**config.mk**
```make
export PLATFORM = asap7
export DESIGN_NAME = line_burst_reader
export DESIGN_NICKNAME = d
export VERILOG_FILES = /design/src/rtl/line_burst_reader.sv
export SDC_FILE = /design/constraint.sdc
export NUM_CORES = 1
export LEC_CHECK = 0
export BUFFER_PORTS_ARGS = -buffer_cell BUFx2_ASAP7_75t_R
export CAP_MARGIN = 20
export CORE_ASPECT_RATIO = 1.25
export CORE_MARGIN = 0.75
export CORE_UTILIZATION = 45
export CORNER = BC
export DETAILED_ROUTE_END_ITERATION = 10
export PLACE_DENSITY = 0.72
export SYNTH_ARGS = -nofsm -noshare
export SYNTH_HDL_FRONTEND = slang
export SYNTH_SLANG_ARGS = --single-unit
```
**constraint.sdc**
```tcl
# times in ps, capacitances in fF
create_clock -name CLK -period 160 [get_ports CLK]
set_clock_uncertainty 15 [all_clocks]
set_input_delay 0 -clock CLK [delete_from_list [all_inputs] [get_ports CLK]]
set_output_delay 0 -clock CLK [all_outputs]
set_load 10 [all_outputs]
```
**src/rtl/line_burst_reader.sv**
```systemverilog
// line_burst_reader: sequences single-byte writes and line reads into one
// memory_bank and streams read lines out critical-byte-first.
//
// state  | meaning
// -------+-------------------------------------------------------------
// IDLE   | ready for a request, bank enable and write enable low
// SETUP  | bank enable high for its single cycle, WE/ADDR/DI presented
// COMMIT | enable low, WE/ADDR/DI held while the RAM samples them
// STREAM | read only: step SELECT over the line, feed the rd channel
module line_burst_reader #(
    parameter int ADDR_W   = 14,
    parameter int DATA_W   = 8,
    parameter int OFFSET_W = 3
) (
    input  logic                CLK,
    input  logic                RST,
    input  logic                REQ_VALID,
    output logic                REQ_READY,
    input  logic                REQ_WE,
    input  logic [ADDR_W-1:0]   REQ_ADDR,
    input  logic [DATA_W-1:0]   REQ_DATA,
    output logic                WR_DONE,
    output logic                RD_VALID,
    input  logic                RD_READY,
    output logic [DATA_W-1:0]   RD_DATA,
    output logic [OFFSET_W-1:0] RD_OFFSET,
    output logic                RD_LAST,
    output logic                BANK_EN,
    output logic                BANK_WE,
    output logic [ADDR_W-1:0]   BANK_ADDR,
    output logic [DATA_W-1:0]   BANK_DI,
    output logic [OFFSET_W-1:0] BANK_SELECT,
    input  logic [DATA_W-1:0]   BANK_DO
);

    localparam int LINE_BYTES = 1 << OFFSET_W;
    localparam logic [OFFSET_W:0] CNT_FULL = (OFFSET_W + 1)'(LINE_BYTES);
    localparam logic [OFFSET_W:0] CNT_LAST = (OFFSET_W + 1)'(LINE_BYTES - 1);
    localparam logic [OFFSET_W:0] CNT_ONE  = (OFFSET_W + 1)'(1);

    typedef enum logic [1:0] {
        IDLE   = 2'd0,
        SETUP  = 2'd1,
        COMMIT = 2'd2,
        STREAM = 2'd3
    } state_t;

    state_t state;
    state_t state_next;

    logic [OFFSET_W:0]   load_cnt;
    logic [OFFSET_W-1:0] start_off;
    logic                accept;
    logic                stream_load;
    logic                stream_done;

    // REQ_READY is a registered copy of (state == IDLE)
    assign accept      = REQ_VALID && REQ_READY;
    assign stream_load = (state == STREAM) && (load_cnt < CNT_FULL) && (!RD_VALID || RD_READY);
    assign stream_done = (state == STREAM) && RD_VALID && RD_READY && RD_LAST;

    // critical-byte-first walk; wraps naturally at the line boundary
    assign BANK_SELECT = start_off + load_cnt[OFFSET_W-1:0];

    // state register
    always_ff @(posedge CLK) begin
        if (RST) begin
            state <= IDLE;
        end else begin
            state <= state_next;
        end
    end

    // next-state decode; BANK_WE still carries the latched request type in COMMIT
    always_comb begin
        state_next = state;
        case (state)
            IDLE:    if (accept) state_next = SETUP;
            SETUP:   state_next = COMMIT;
            COMMIT:  state_next = BANK_WE ? IDLE : STREAM;
            STREAM:  if (stream_done) state_next = IDLE;
            default: state_next = IDLE;
        endcase
    end

    // bank-side registers, request handshake and write completion pulse
    always_ff @(posedge CLK) begin
        if (RST) begin
            REQ_READY <= 1'b1;
            WR_DONE   <= 1'b0;
            BANK_EN   <= 1'b0;
            BANK_WE   <= 1'b0;
            BANK_ADDR <= '0;
            BANK_DI   <= '0;
            start_off <= '0;
        end else begin
            REQ_READY <= (state_next == IDLE);
            WR_DONE   <= 1'b0;
            // enable defaults low so it can only ever be high for the SETUP cycle
            BANK_EN   <= 1'b0;
            case (state)
                IDLE: begin
                    if (accept) begin
                        BANK_EN   <= 1'b1;
                        BANK_WE   <= REQ_WE;
                        BANK_ADDR <= REQ_ADDR;
                        BANK_DI   <= REQ_DATA;
                        start_off <= REQ_ADDR[OFFSET_W-1:0];
                    end
                end
                COMMIT: begin
                    // RAM sampled WE/ADDR/DI on this edge; WE must drop so DO_BUF drives
                    BANK_WE <= 1'b0;
                    if (BANK_WE) WR_DONE <= 1'b1;
                end
                default: ;
            endcase
        end
    end

    // read channel: load a new byte whenever the output register is free or draining
    always_ff @(posedge CLK) begin
        if (RST) begin
            RD_VALID  <= 1'b0;
            RD_DATA   <= '0;
            RD_OFFSET <= '0;
            RD_LAST   <= 1'b0;
            load_cnt  <= '0;
        end else begin
            if (stream_load) begin
                RD_DATA   <= BANK_DO;
                RD_OFFSET <= BANK_SELECT;
                RD_VALID  <= 1'b1;
                RD_LAST   <= (load_cnt == CNT_LAST);
                load_cnt  <= load_cnt + CNT_ONE;
            end else if (RD_VALID && RD_READY) begin
                RD_VALID <= 1'b0;
            end
            if (stream_done) begin
                RD_LAST  <= 1'b0;
                load_cnt <= '0;
            end
        end
    end

endmodule

```
# Word-level counts from Yosys, hierarchy flattened
# Cells that the tools add are included.
[word_totals]
regBits = 48
in_bits = 35
wordCells = 51
[op_classes]
add_sub_neg = 2
order_cmp = 1
eq_ne = 5
mux = 10
n_bitwise = 2
n_reduce_logical = 18
[op_table]
columns = ["cell", "count"]
rows = [
  ["one-hot mux 2 bit (4 select lines)", 1],
  ["logical AND 1 bit", 7],
  ["two-way mux 2 bit", 3],
  ["OR reduction 2 bit", 3],
  ["two-way mux 1 bit", 5],
  ["adder 4 x 1 -> 4 bit (second input constant)", 1],
  ["== test 2 bit (second input constant)", 2],
  ["== test 4 x 3 -> 1 bit (second input constant)", 1],
  ["logical NOT 2 bit", 2],
  ["less-than comparator 4 bit (second input constant)", 1],
  ["AND reduction 2 bit", 2],
  ["nonzero test 2 bit", 2],
  ["adder 3 bit", 1],
  ["== test 2 x 1 -> 1 bit (second input constant)", 1],
  ["!= test 2 bit (second input constant)", 1],
  ["NOT 1 bit", 2],
  ["one-hot mux 1 bit (2 select lines)", 1],
  ["logical NOT 1 bit", 1],
  ["logical OR 1 bit", 1],
]

# Longest topological paths before layout
# Gate-level depths: netlist (run 1).
[depth]
ltp_word = 7
mapped_depth = 6
mapped_depth_nobuf = 5

# Worst setup path after synthesis (run 1)
# OpenSTA, ideal clock, no wires.
[synth_timing]
kind = "reg2reg"
startpoint = "reg load_cnt[0]"
endpoint = "reg RD_OFFSET[1]"
setup_ps = 11.1
arrival_ps = 262.5
t_required_ps = 133.9
slack_ps = -128.6
stages_incl_launch_ff = 4
cell_sequence = "DFFHQNx1 > OR2x2 > FAx1 > OA211x2"
[synth_via]
word_cells_on_any_way = 4
[synth_rtl]
columns = ["item", "line", "source"]
rows = [
  ["start: declaration", "51", "logic [OFFSET_W:0] load_cnt;"],
  ["start signal: assignment", "135", "load_cnt <= load_cnt + CNT_ONE;"],
  ["adder 3 bit", "63", "assign BANK_SELECT = start_off + load_cnt[OFFSET_W-1:0];"],
  ["named net BANK_SELECT[1]", "32", "output logic [OFFSET_W-1:0] BANK_SELECT,"],
  ["end signal: assignment", "126", "RD_OFFSET <= '0;"],
  ["end signal: assignment", "132", "RD_OFFSET <= BANK_SELECT;"],
  ["end: declaration", "26", "output logic [OFFSET_W-1:0] RD_OFFSET,"],
]
# The timed path passes the listed nets, and every way through them passes these cells.
# A chain may end at the register's enable or synchronous reset.

# Worst setup path in the final report (run 1)
[layout_timing]
startpoint = "reg load_cnt[0]"
endpoint = "out BANK_SELECT[2]"
[layout_via]
elab_chain_len = 1
[layout_rtl]
columns = ["item", "line"]
rows = [
  ["adder 3 bit", "63"],
  ["end: declaration", "32"],
]
# No other way between the ends.

==> metrics.md, run 1 <==
| Metric | Value |
|---|---|
| Non-Filler Instances | 515 |
| Dpl cell area | 36.79 µm² |
| DR iter-0 viols | 17 |
| Status | complete, but fails checks |
| Share of layout cells above drive strength 1 | 0.7251 |
| Placed instance count | 360 |
| Slowest-stage cell, CP | DFFHQNx2 |
| Fin. max-slew vios | 0 |
| Mapped Nets | 242 |
| First-pass GRT wire length | 1.125 mm |
| Pre-CTS setup slack | -18.21 ps |
| List of most frequent post-synthesis cells | 45 x DFFHQNx1, 42 x INVx1, 35 x NAND2x1 |
| Largest net degree at the start of global routing | 23 |
| Crit start category | flip-flop |
| Worst setup EP type | primary output |
| Cell Pwr Density | 26510 nW/µm² |
| M4 Routed Length | 65 µm |
| CTS Buf Count | 5 |
| FFs w/ async S/R, synth | 0 |
| Fmax | 4794 MHz |
| Syn. warnings | 1 |
| Setup WS post-layout | -48.61 ps |
| Setup TNS | -635.7 ps |
| Cell variety after synth | 22 |
| Detailed Place HPWL | 399.8 µm |
| H-tree depth | 2 |
| Average size of a mapped cell | 0.1327 µm² |
| Area grow syn2layout | 83.58% |
| Antenna-violating nets left | 0 |
| Buffers and inverters on the worst path | 1 |
| Clock-pin slew on the worst setup and hold paths | 29 ps |
| Critical Path Most Common Cell | XNOR2x2 |
| Seq/Total Area, Yosys | 0.4800 |
| Die height | 10.21 µm |
| GP Congestion | 0.5285 |
| Syn Inst Count | 206 |
| Peak VDD IR | 0.006935 V |
| Count leader, synth | DFFHQNx1 |
| Num rows | 32 |
| Diode count | 0 |
| Tmin final | 208.6 ps |
| Vias | 2765 |
| Post-route cell area | 50.18 µm² |
| Hold WS | 2.543 ps |
| Ys flop type | DFFHQNx1 |
| M2 wire length | 241 µm |
| CP max FO | 2 |
| Detailed Route WL | 776 µm |
| Core area | 59.72 µm² |
| Root Buffer | BUFx2 |
| FF+latch count, synth | 45 |
| Die extent in x | 8.471 µm |
| M3 WL | 437 µm |
| Synth area leader | DFFHQNx1 |
| Max incr delay on CP | 46 ps |
| Total die area | 86.52 µm² |
| GR Util All Layers | 0.1049 |
| Vias in the first global route | 2662 |
| Worst rel slew slack | 0.8108 |
| Routed WL per cell | 1.507 µm |
| Req. time, crit path | 145 ps |
| CP top delay family | XOR/XNOR gates |
| Tot Pwr | 1.330 mW |
| Yosys top cell area share | 0.4800 |
| Worst-Margin Slew | 60.56 ps |
| # DRC | 0 |
| Clock buffer depth | 2 |
| TritonCTS clock tree | done |
| Max-Cap Viols | 0 |
| Clock sinks | 45 |
| Initial Util | 0.4578 |
| Worst min-delay path class | in -> reg |
| Post-Syn Area | 27.34 µm² |
| Pre-antenna DRT Iters | 2 |
| Worst-Skew Late Latency | 40 ps |
| P_leak | 33.90 nW |
| IO buf count | 76 |
| RSZ-0062 raised after global routing | yes |
| CP Class | reg -> out |
| Total grt overflow | 0 |
| Utilization after layout | 0.8403 |
| Failing checks | setup timing |
| Synth top area cells | DFFHQNx1 48%, OA211x2 14%, NAND2x1 11%, INVx1 6.7%, NOR2x1 2.2% |
| IO Count | 77 |
| Cell Chain, Critical Path | OR2x2, FAx1, XNOR2x2, XNOR2x2, BUFx6f |
| Final hold violations | 0 |
| Drt via density | 5.369 |
| CP Data Arrival Time | 194 ps |
| Final setup viols | 43 |
| Final #Nets | 486 |
| Period utilisation layout | 1.304 |
## sequential cells by signal (all words and copies together), names as in the netlist
register	cells
BANK_ADDR	14
BANK_DI	8
BANK_EN	1
BANK_WE	1
RD_DATA	8
RD_LAST	1
RD_OFFSET	3
RD_VALID	1
REQ_READY	1
WR_DONE	1
load_cnt	4
state	2
## kinds of logic (layout without fill, tap and decap cells)
| group | Yosys count | after routing | synth area share |
|---|---|---|---|
| compound gates | 45 | 45 | 0.1840 |
| xor+xnor | 5 | 5 | 0.02933 |
| fa+ha+maj | 1 | 1 | 0.007467 |
| buf+inv | 54 | 298 | 0.1077 |
| flops | 45 | 45 | 0.4800 |
| simple gates | 56 | 57 | 0.1915 |
## tightest hold or removal path, stage by stage
cell,delay (ps)
BUFx2,10
BUFx2,12
INVx1,6
OA21x2,16
OA21x2,15
AO21x1,12
## final timing paths
check | end | slack (ps) | from | cells past startpoint
worst min-delay path | BANK_WE | 3 | REQ_VALID | 6
worst min register to register | RD_LAST | 36 | RD_LAST | 3
worst max register to register | BANK_ADDR[9] | -19 | state[1] | 6
worst max-delay path | BANK_SELECT[2] | -49 | load_cnt[0] | 5
## what timing repair did
item                                    4_1_cts  5_1_grt
hold endpoints to repair                     45       15
setup buffers                                 8        1
gates resized for setup                      27        7
hold buffers                                102       30
gates cloned                                  6        0
pin swaps                                    25        5
endpoints found under the setup margin       41       45
## per-layer routing
metal	share of wire	vias up	GRT usage
M1	-	1139	-
M2	0.31	1408	0.1947
M3	0.56	171	0.2396
M4	0.084	47	0.04214
M5	0.040	0	0.02929
M6	0	0	0
M7	0	-	0
## cells in the final DEF (no fill, tap or decap), types with 4 or more instances in the layout
cell,Yosys,layout
NAND2x1,35,20
NAND2x2,0,15
INVx1,42,39
BUFx3,2,21
NOR2x1,7,5
BUFx6f,3,15
BUFx2,6,213
DFFHQNx1,45,42
OA211x2,32,32
AOI21x1,4,4
AO21x1,6,6
INVx2,1,4
## area by class of cell
cell class / count / area, µm²
timing repair buffer: 247 / 20.06
sequential: 45 / 13.17
multi-input combinational: 108 / 12.57
fill: 257 / 9.535
inverter: 43 / 1.939
tap: 64 / 1.866
clock buffer: 8 / 0.5832
## power breakdown
part	total (mW)	switching, mW	internal, mW	leakage (nW)
sequential	0.533	0.0415	0.492	7.44
clock	0.200	0.134	0.0663	0.348
combinational	0.596	0.315	0.282	26.1
Power figures use the tool's default switching activity.
==> run 2: changes to the inputs <==
--- a/config.mk
+++ b/config.mk
@@ -5,14 +5,16 @@
 export SDC_FILE = /design/constraint.sdc
 export NUM_CORES = 1
 export LEC_CHECK = 0
+export ABC_AREA = 1
 export BUFFER_PORTS_ARGS = -buffer_cell BUFx2_ASAP7_75t_R
 export CAP_MARGIN = 20
 export CORE_ASPECT_RATIO = 1.25
 export CORE_MARGIN = 0.75
-export CORE_UTILIZATION = 45
+export CORE_UTILIZATION = 46
 export CORNER = BC
 export DETAILED_ROUTE_END_ITERATION = 10
-export PLACE_DENSITY = 0.72
+export MAX_ROUTING_LAYER = M5
+export PLACE_DENSITY = 0.73
 export SYNTH_ARGS = -nofsm -noshare
 export SYNTH_HDL_FRONTEND = slang
 export SYNTH_SLANG_ARGS = --single-unit
==> run 2 against run 1 <==
Effect of this change:
- the flow still finishes with violations (setup timing)
- utilization down 1.9 points
- wire length grew 1.9%
- sequential share of layout area is 1.2 points lower
- combinational power up 95%
- sequential cell count stayed put
- die area up 6.0%
- power up 60%
- critical endpoint unchanged
- highest routed layer unchanged
==> metrics.md, run 2 <==
| Metric | Value |
|---|---|
| Final #Nets | 505 |
| Average size of a mapped cell | 0.1301 µm² |
| Root Buffer | BUFx2 |
| Clock sinks | 45 |
| Period utilisation layout | 1.359 |
| IO Count | 77 |
| Share of layout cells above drive strength 1 | 0.6830 |
| Flop pwr share | 0.324 |
| Drt via density | 5.289 |
| Cell Pwr Density | 40550 nW/µm² |
| H-tree depth | 2 |
| Clock power share | 0.134 |
| Mapped Nets | 266 |
| Tmin final | 217.4 ps |
| Routed WL per cell | 1.476 µm |
| RSZ-0062 raised after global routing | yes |
| Syn Inst Count | 230 |
| P_leak | 34.98 nW |
| Pre-CTS setup slack | -21.73 ps |
| Cell variety after synth | 23 |
| Largest net degree at the start of global routing | 21 |
| Net Switching | 932.6 µW |
| Die extent in x | 8.715 µm |
| Register name with the most flops | BANK_ADDR |
| Pint | 1.198 mW |
| Simple-gate share of the synthesized area | 0.1749 |
| Post-synthesis xor/xnor area fraction | 0.02679 |
| Antenna-violating nets left | 0 |
| Reg area | 13.17 µm² |
| Max reg flops | 14 |
| Seq/Total Area, Yosys | 0.4384 |
| FFs w/ async S/R, synth | 0 |
| Pre-antenna DRT Iters | 2 |
| Largest family of logic cells by synthesized area | compound AO/OA/AOI/OAI gates |
| Filler Cells Inserted | 226 |
| Placed instance count | 388 |
| Total die area | 91.67 µm² |
| Status | complete, but fails checks |
| First-pass GRT wire length | 1.116 mm |
| Slowest-stage cell, CP | DFFHQNx2 |
| Area grow syn2layout | 75.50% |
| # DRC | 0 |
| Setup TNS | -162.2 ps |
| Final hold violations | 0 |
| Non-Filler Instances | 536 |
| Detailed Place HPWL | 400.4 µm |
| Initial Util | 0.4678 |
| Logic pwr share | 0.543 |
| Critical Path Most Common Cell | XOR2x2 |
| Detailed Route WL | 791 µm |
| TritonCTS clock tree | done |
| CP Class | reg -> out |
| Max incr delay on CP | 49 ps |
| Synth top area cells | DFFHQNx1 44%, AOI21x1 15%, NAND2x1 9.4%, OA21x2 7.8%, INVx1 6.6% |
| GR Util All Layers | 0.1211 |
| Commonest non-fill, non-tap cell in the layout | BUFx2 |
| FF+latch count, synth | 45 |
| Diode count | 0 |
| List of most frequent post-synthesis cells | 45 x DFFHQNx1, 45 x INVx1, 38 x AOI21x1 |
| Total grt overflow | 0 |
| GP Congestion | 0.5593 |
| Switching power share of the total | 0.4378 |
| Num rows | 33 |
| Peak VDD IR | 0.009979 V |
| Max-Cap Viols | 0 |
| DR iter-0 viols | 35 |
| Fmax | 4599 MHz |
| Worst setup EP type | primary output |
| Top flop regs | BANK_ADDR: 14 flops, BANK_DI: 8 flops, RD_DATA: 8 flops |
| Die height | 10.52 µm |
| Worst-Skew Late Latency | 42 ps |
| Hold WS | 0.8687 ps |
| Post-Syn Area | 29.93 µm² |
| CP max FO | 2 |
| Yosys top cell area share | 0.4384 |
| Worst min-delay path class | in -> reg |
| R2R depth | 8 |
| Clock buffer depth | 2 |
| Crit start category | flip-flop |
| CTS Buf Count | 5 |
| Ys flop type | DFFHQNx1 |
| Hold depth | 6 |
| Fin. max-slew vios | 0 |
| Most frequent cells in the layout | 214 x BUFx2, 42 x DFFHQNx1, 42 x INVx1 |
| Final setup viols | 10 |
| Vias | 2835 |
| IO buf count | 76 |
| Setup WS post-layout | -57.44 ps |
| Syn. warnings | 1 |
| Core area | 63.99 µm² |
| Cell Chain, Critical Path | INVx2, NAND2x2, FAx1, XOR2x2, XOR2x2, BUFx6f |
| Clock-pin slew on the worst setup and hold paths | 31 ps |
| Adder-cell share of the synthesized area | 0.006819 |
| Vias in the first global route | 2694 |
| CP Data Arrival Time | 202 ps |
| Multi-input gate area | 15.44 µm² |
| Worst rel slew slack | 0.8614 |
| Failing checks | setup timing |
| Worst-Margin Slew | 44.36 ps |
| Synth area leader | DFFHQNx1 |
| Req. time, crit path | 145 ps |
| Complex-gate fraction of the synthesized area | 0.2499 |
run 2: layout make-up:
class / instances / share of cell area
Tap cell: 66 / 0.03664
Timing Repair Buffer: 243 / 0.3605
Multi-Input combinational cell: 128 / 0.2939
Inverter: 46 / 0.04024
Sequential cell: 45 / 0.2506
Clock buffer: 8 / 0.01804
run 2: path summary, 6_finish.rpt:
kind / slack [ps] / end / start
max: -57 / BANK_SELECT[2] / load_cnt[0]
min: 0.9 / BANK_WE / REQ_VALID
max reg2reg: -35 / RD_OFFSET[2] / load_cnt[0]
min reg2reg: 32 / RD_DATA[4] / RD_DATA[4]
run 2: metal layers:
| metal | up-vias | GRT usage | wire length (µm) |
|---|---|---|---|
| M3 | 136 | 0.2040 | 433 |
| M5 | 0 | 0.03253 | 29 |
| M6 | 0 | - | 0 |
| M2 | 1483 | 0.1803 | 274 |
| M4 | 35 | 0.03271 | 53 |
| M1 | 1181 | - | - |
| M7 | - | - | 0 |
run 2: cell families after synthesis:
family | Yosys count
AO/OA/AOI/OAI | 68
XOR/XNOR | 5
adder cells (fa/ha/maj) | 1
buffers and inverters | 57
flip-flops | 45
AND/OR/NAND/NOR | 54
run 2: repair_timing:
| item | 4_1_cts | 5_1_grt |
|---|---|---|
| cloned | 0 | 0 |
| resized for setup | 20 | 14 |
| setup buffers | 6 | 3 |
| setup endpoints to repair | 12 | 21 |
| hold buffers | 101 | 33 |
| pin swaps | 13 | 20 |
| endpoints found under the hold margin | 44 | 17 |
run 2: through the flow:
stage | total power [mW] | cell area, µm² | utilization
finish | 2.130 | 52.53 | 0.8209
global route | 2.179 | 52.53 | 0.8209
CTS | 2.071 | 49.53 | 0.7740
detailed placement | 1.703 | 39.99 | 0.6250
global placement | 1.698 | 39.99 | 0.6250
floorplan | 1.504 | 31.22 | -
run 2: power groups by stage:
| stage | Sequential (mW) | Clock (mW) | Combinational, mW |
|---|---|---|---|
| final | 0.690 | 0.285 | 1.16 |
| after global routing | 0.695 | 0.297 | 1.19 |
| after CTS | 0.684 | 0.281 | 1.11 |
| after detailed placement | 0.702 | 0 | 1.00 |
| after global placement | 0.700 | 0 | 0.997 |
| after floorplan | 0.704 | 0 | 0.800 |
run 2: worst max-delay path, delay by kind of cell (launching register included):
| kind | cells | cell delay (ps) |
|---|---|---|
| xor gates and xnor gates | 2 | 56 |
| DFF | 1 | 49 |
| buffers and inverters | 2 | 28 |
| adders and majority gates | 1 | 18 |
| and+or+nand+nor | 1 | 8 |
==> run 3: changes to the inputs <==
--- a/config.mk
+++ b/config.mk
@@ -5,16 +5,16 @@
 export SDC_FILE = /design/constraint.sdc
 export NUM_CORES = 1
 export LEC_CHECK = 0
-export ABC_AREA = 1
+export ABC_AREA = 0
 export BUFFER_PORTS_ARGS = -buffer_cell BUFx2_ASAP7_75t_R
 export CAP_MARGIN = 20
 export CORE_ASPECT_RATIO = 1.25
 export CORE_MARGIN = 0.75
-export CORE_UTILIZATION = 46
+export CORE_UTILIZATION = 45
 export CORNER = BC
 export DETAILED_ROUTE_END_ITERATION = 10
 export MAX_ROUTING_LAYER = M5
-export PLACE_DENSITY = 0.73
+export PLACE_DENSITY = 0.72
 export SYNTH_ARGS = -nofsm -noshare
 export SYNTH_HDL_FRONTEND = slang
 export SYNTH_SLANG_ARGS = --single-unit
==> constraint.sdc (replaced) <==
# times in ps, capacitances in fF
create_clock -name CLK -period 160 [get_ports CLK]
set_clock_uncertainty 15 [all_clocks]
set_input_delay 16 -clock CLK [delete_from_list [all_inputs] [get_ports CLK]]
set_output_delay 16 -clock CLK [all_outputs]
set_load 10 [all_outputs]
==> run 3 against run 2 <==
Effect of this change:
- the flow still finishes with violations (setup timing)
- die area is 5.6% lower
- via count is 8.1% lower
- sequential cell count stayed put
- setup slack worse by 5.9 ps
- maximum frequency is 2.7% lower
- cell area is 9.5% lower
- sequential share of layout area is 2.6 points higher
- non-clock buffer count is 34 lower
- first-iteration DRC count is 46% lower
- count of clock-buffer cells in the layout is 1 lower
- highest routed layer unchanged
==> metrics.md, run 3 (same netlist as run 1, synthesis figures left out) <==
| Metric | Value |
|---|---|
| CP max FO | 2 |
| Setup WS post-layout | -63.38 ps |
| Net Switching | 483.6 µW |
| IO buf count | 76 |
| GR Util All Layers | 0.1230 |
| Tmin final | 223.4 ps |
| DR iter-0 viols | 19 |
| H-tree depth | 2 |
| # DRC | 0 |
| Max-Cap Viols | 0 |
| Largest net degree at the start of global routing | 19 |
| Setup TNS | -676.9 ps |
| Antenna-violating nets left | 0 |
| Detailed Route WL | 681 µm |
| Drt via density | 5.461 |
| M4 Routed Length | 48 µm |
| Initial Util | 0.4578 |
| Num rows | 32 |
| M3 WL | 360 µm |
| CTS Buf Count | 5 |
| First-pass GRT wire length | 1.023 mm |
| Clock sinks | 45 |
| P_leak | 33.54 nW |
| Worst setup EP type | primary output |
| Hold WS | 0.3486 ps |
| Req. time, crit path | 129 ps |
| Crit start category | flip-flop |
| Switching power share of the total | 0.3681 |
| TritonCTS clock tree | done |
| Utilization after layout | 0.7964 |
| Vias | 2605 |
| Final hold violations | 0 |
| Commonest non-fill, non-tap cell in the layout | BUFx2 |
| Reg-to-reg setup timing slack | -19 ps |
| IO Count | 77 |
| Total grt overflow | 0 |
| CP Data Arrival Time | 192 ps |
| Total die area | 86.52 µm² |
| Detailed Place HPWL | 376.2 µm |
| Worst-Margin Slew | 51.28 ps |
| Clock buffer depth | 2 |
| Final setup viols | 46 |
| Die height | 10.21 µm |
| Core area | 59.72 µm² |
| Startpoint of the worst hold path | REQ_ADDR[13] |
| Period utilisation layout | 1.396 |
| M2 wire length | 238 µm |
| GP Congestion | 0.5606 |
| Share of layout cells above drive strength 1 | 0.7070 |
| Final #Nets | 448 |
| Root Buffer | BUFx2 |
| Clock-pin slew on the worst setup and hold paths | 32 ps |
| Fin. max-slew vios | 0 |
| Pint | 830.3 µW |
| Fmax | 4477 MHz |
| Register name with the most flops | BANK_ADDR |
| Die extent in x | 8.471 µm |
| Clock power share | 0.157 |
| Top flop regs | BANK_ADDR: 14 flops, BANK_DI: 8 flops, RD_DATA: 8 flops |
| R2R Path Start | state[1] |
| Hold depth | 4 |
| Worst rel slew slack | 0.8397 |
| Reg2reg end | BANK_ADDR[11] |
| Most frequent cells in the layout | 152 x BUFx2, 42 x DFFHQNx1, 42 x BUFx3 |
| Worst-Skew Late Latency | 41 ps |
| Max reg flops | 14 |
| Hold path endpoint | BANK_ADDR[13] |
| Area grow syn2layout | 73.98% |
| Vias in the first global route | 2481 |
| CP Class | reg -> out |
| RSZ-0062 raised after global routing | yes |
| Flop pwr share | 0.399 |
| R2R depth | 5 |
| Failing checks | setup timing |
| Pre-antenna DRT Iters | 4 |
| Logic pwr share | 0.444 |
| Peak VDD IR | 0.005771 V |
| Routed WL per cell | 1.428 µm |
| Cell Pwr Density | 27630 nW/µm² |
| Worst min-delay path class | in -> reg |
| Status | complete, but fails checks |
| Diode count | 0 |
-- run 3: area by class of cell --
class                   count  area (µm²)
repair buffers            209       17.47
clock buffers               7      0.5540
well taps                  64       1.866
clock inverters             1     0.07290
inverters                  43       1.983
multi-input cells         108       12.45
fillers                   294       12.16
flip-flops and latches     45       13.17
-- run 3: stage by stage --
stage | cell area, µm² | cells | power (mW) | worst slack, ps
2_1_floorplan | 28.21 | 206 | 0.8830 | -127.3
5_1_grt | 47.56 | 477 | 1.345 | -69.72
3_5_place_dp | 36.67 | 360 | 0.9737 | -23.83
4_1_cts | 45.27 | 455 | 1.276 | -64.14
6_report | 47.56 | 477 | 1.314 | -63.38
3_3_place_gp | 36.67 | 360 | 0.9721 | -22.74
-- run 3: power groups by stage --
stage / combinational (mW) / sequential, mW / clock (mW)
3_3_place_gp: 0.427 / 0.545 / 0
6_report: 0.583 / 0.524 / 0.207
2_1_floorplan: 0.337 / 0.546 / 0
4_1_cts: 0.540 / 0.528 / 0.208
3_5_place_dp: 0.429 / 0.545 / 0
5_1_grt: 0.601 / 0.526 / 0.219
-- run 3: how the worst max path moves through the flow --
stage                     slack (ps)        start              to
after floorplan                 -127  load_cnt[0]    RD_OFFSET[1]
after global placement           -23  load_cnt[0]  BANK_SELECT[2]
after detailed placement         -24  load_cnt[0]  BANK_SELECT[2]
after CTS                        -64  load_cnt[0]  BANK_SELECT[2]
after global routing             -70  load_cnt[0]  BANK_SELECT[2]
final                            -63  load_cnt[0]  BANK_SELECT[2]
-- run 3: per-layer routing --
layer | share of wire | GRT usage | vias to the layer above
M1 | - | - | 1065
M2 | 0.35 | 0.1879 | 1358
M3 | 0.53 | 0.2026 | 136
M4 | 0.070 | 0.02776 | 46
M5 | 0.050 | 0.03957 | 0
M6 | 0 | - | 0
M7 | 0 | - | -
-- run 3: timing repair --
item	CTS	global route
hold endpoints to repair	36	12
setup buffers	13	13
hold buffers	67	12
endpoints found under the setup margin	48	57
pin swaps	10	3
gates resized for setup	41	20
cloned	7	0
-- run 3: critical path, cell delays in order, from the launching register on --
cell,delay [ps]
DFFHQNx2,46
OR2x2,20
FAx1,17
XNOR2x2,25
XNOR2x2,26
BUFx6f,17
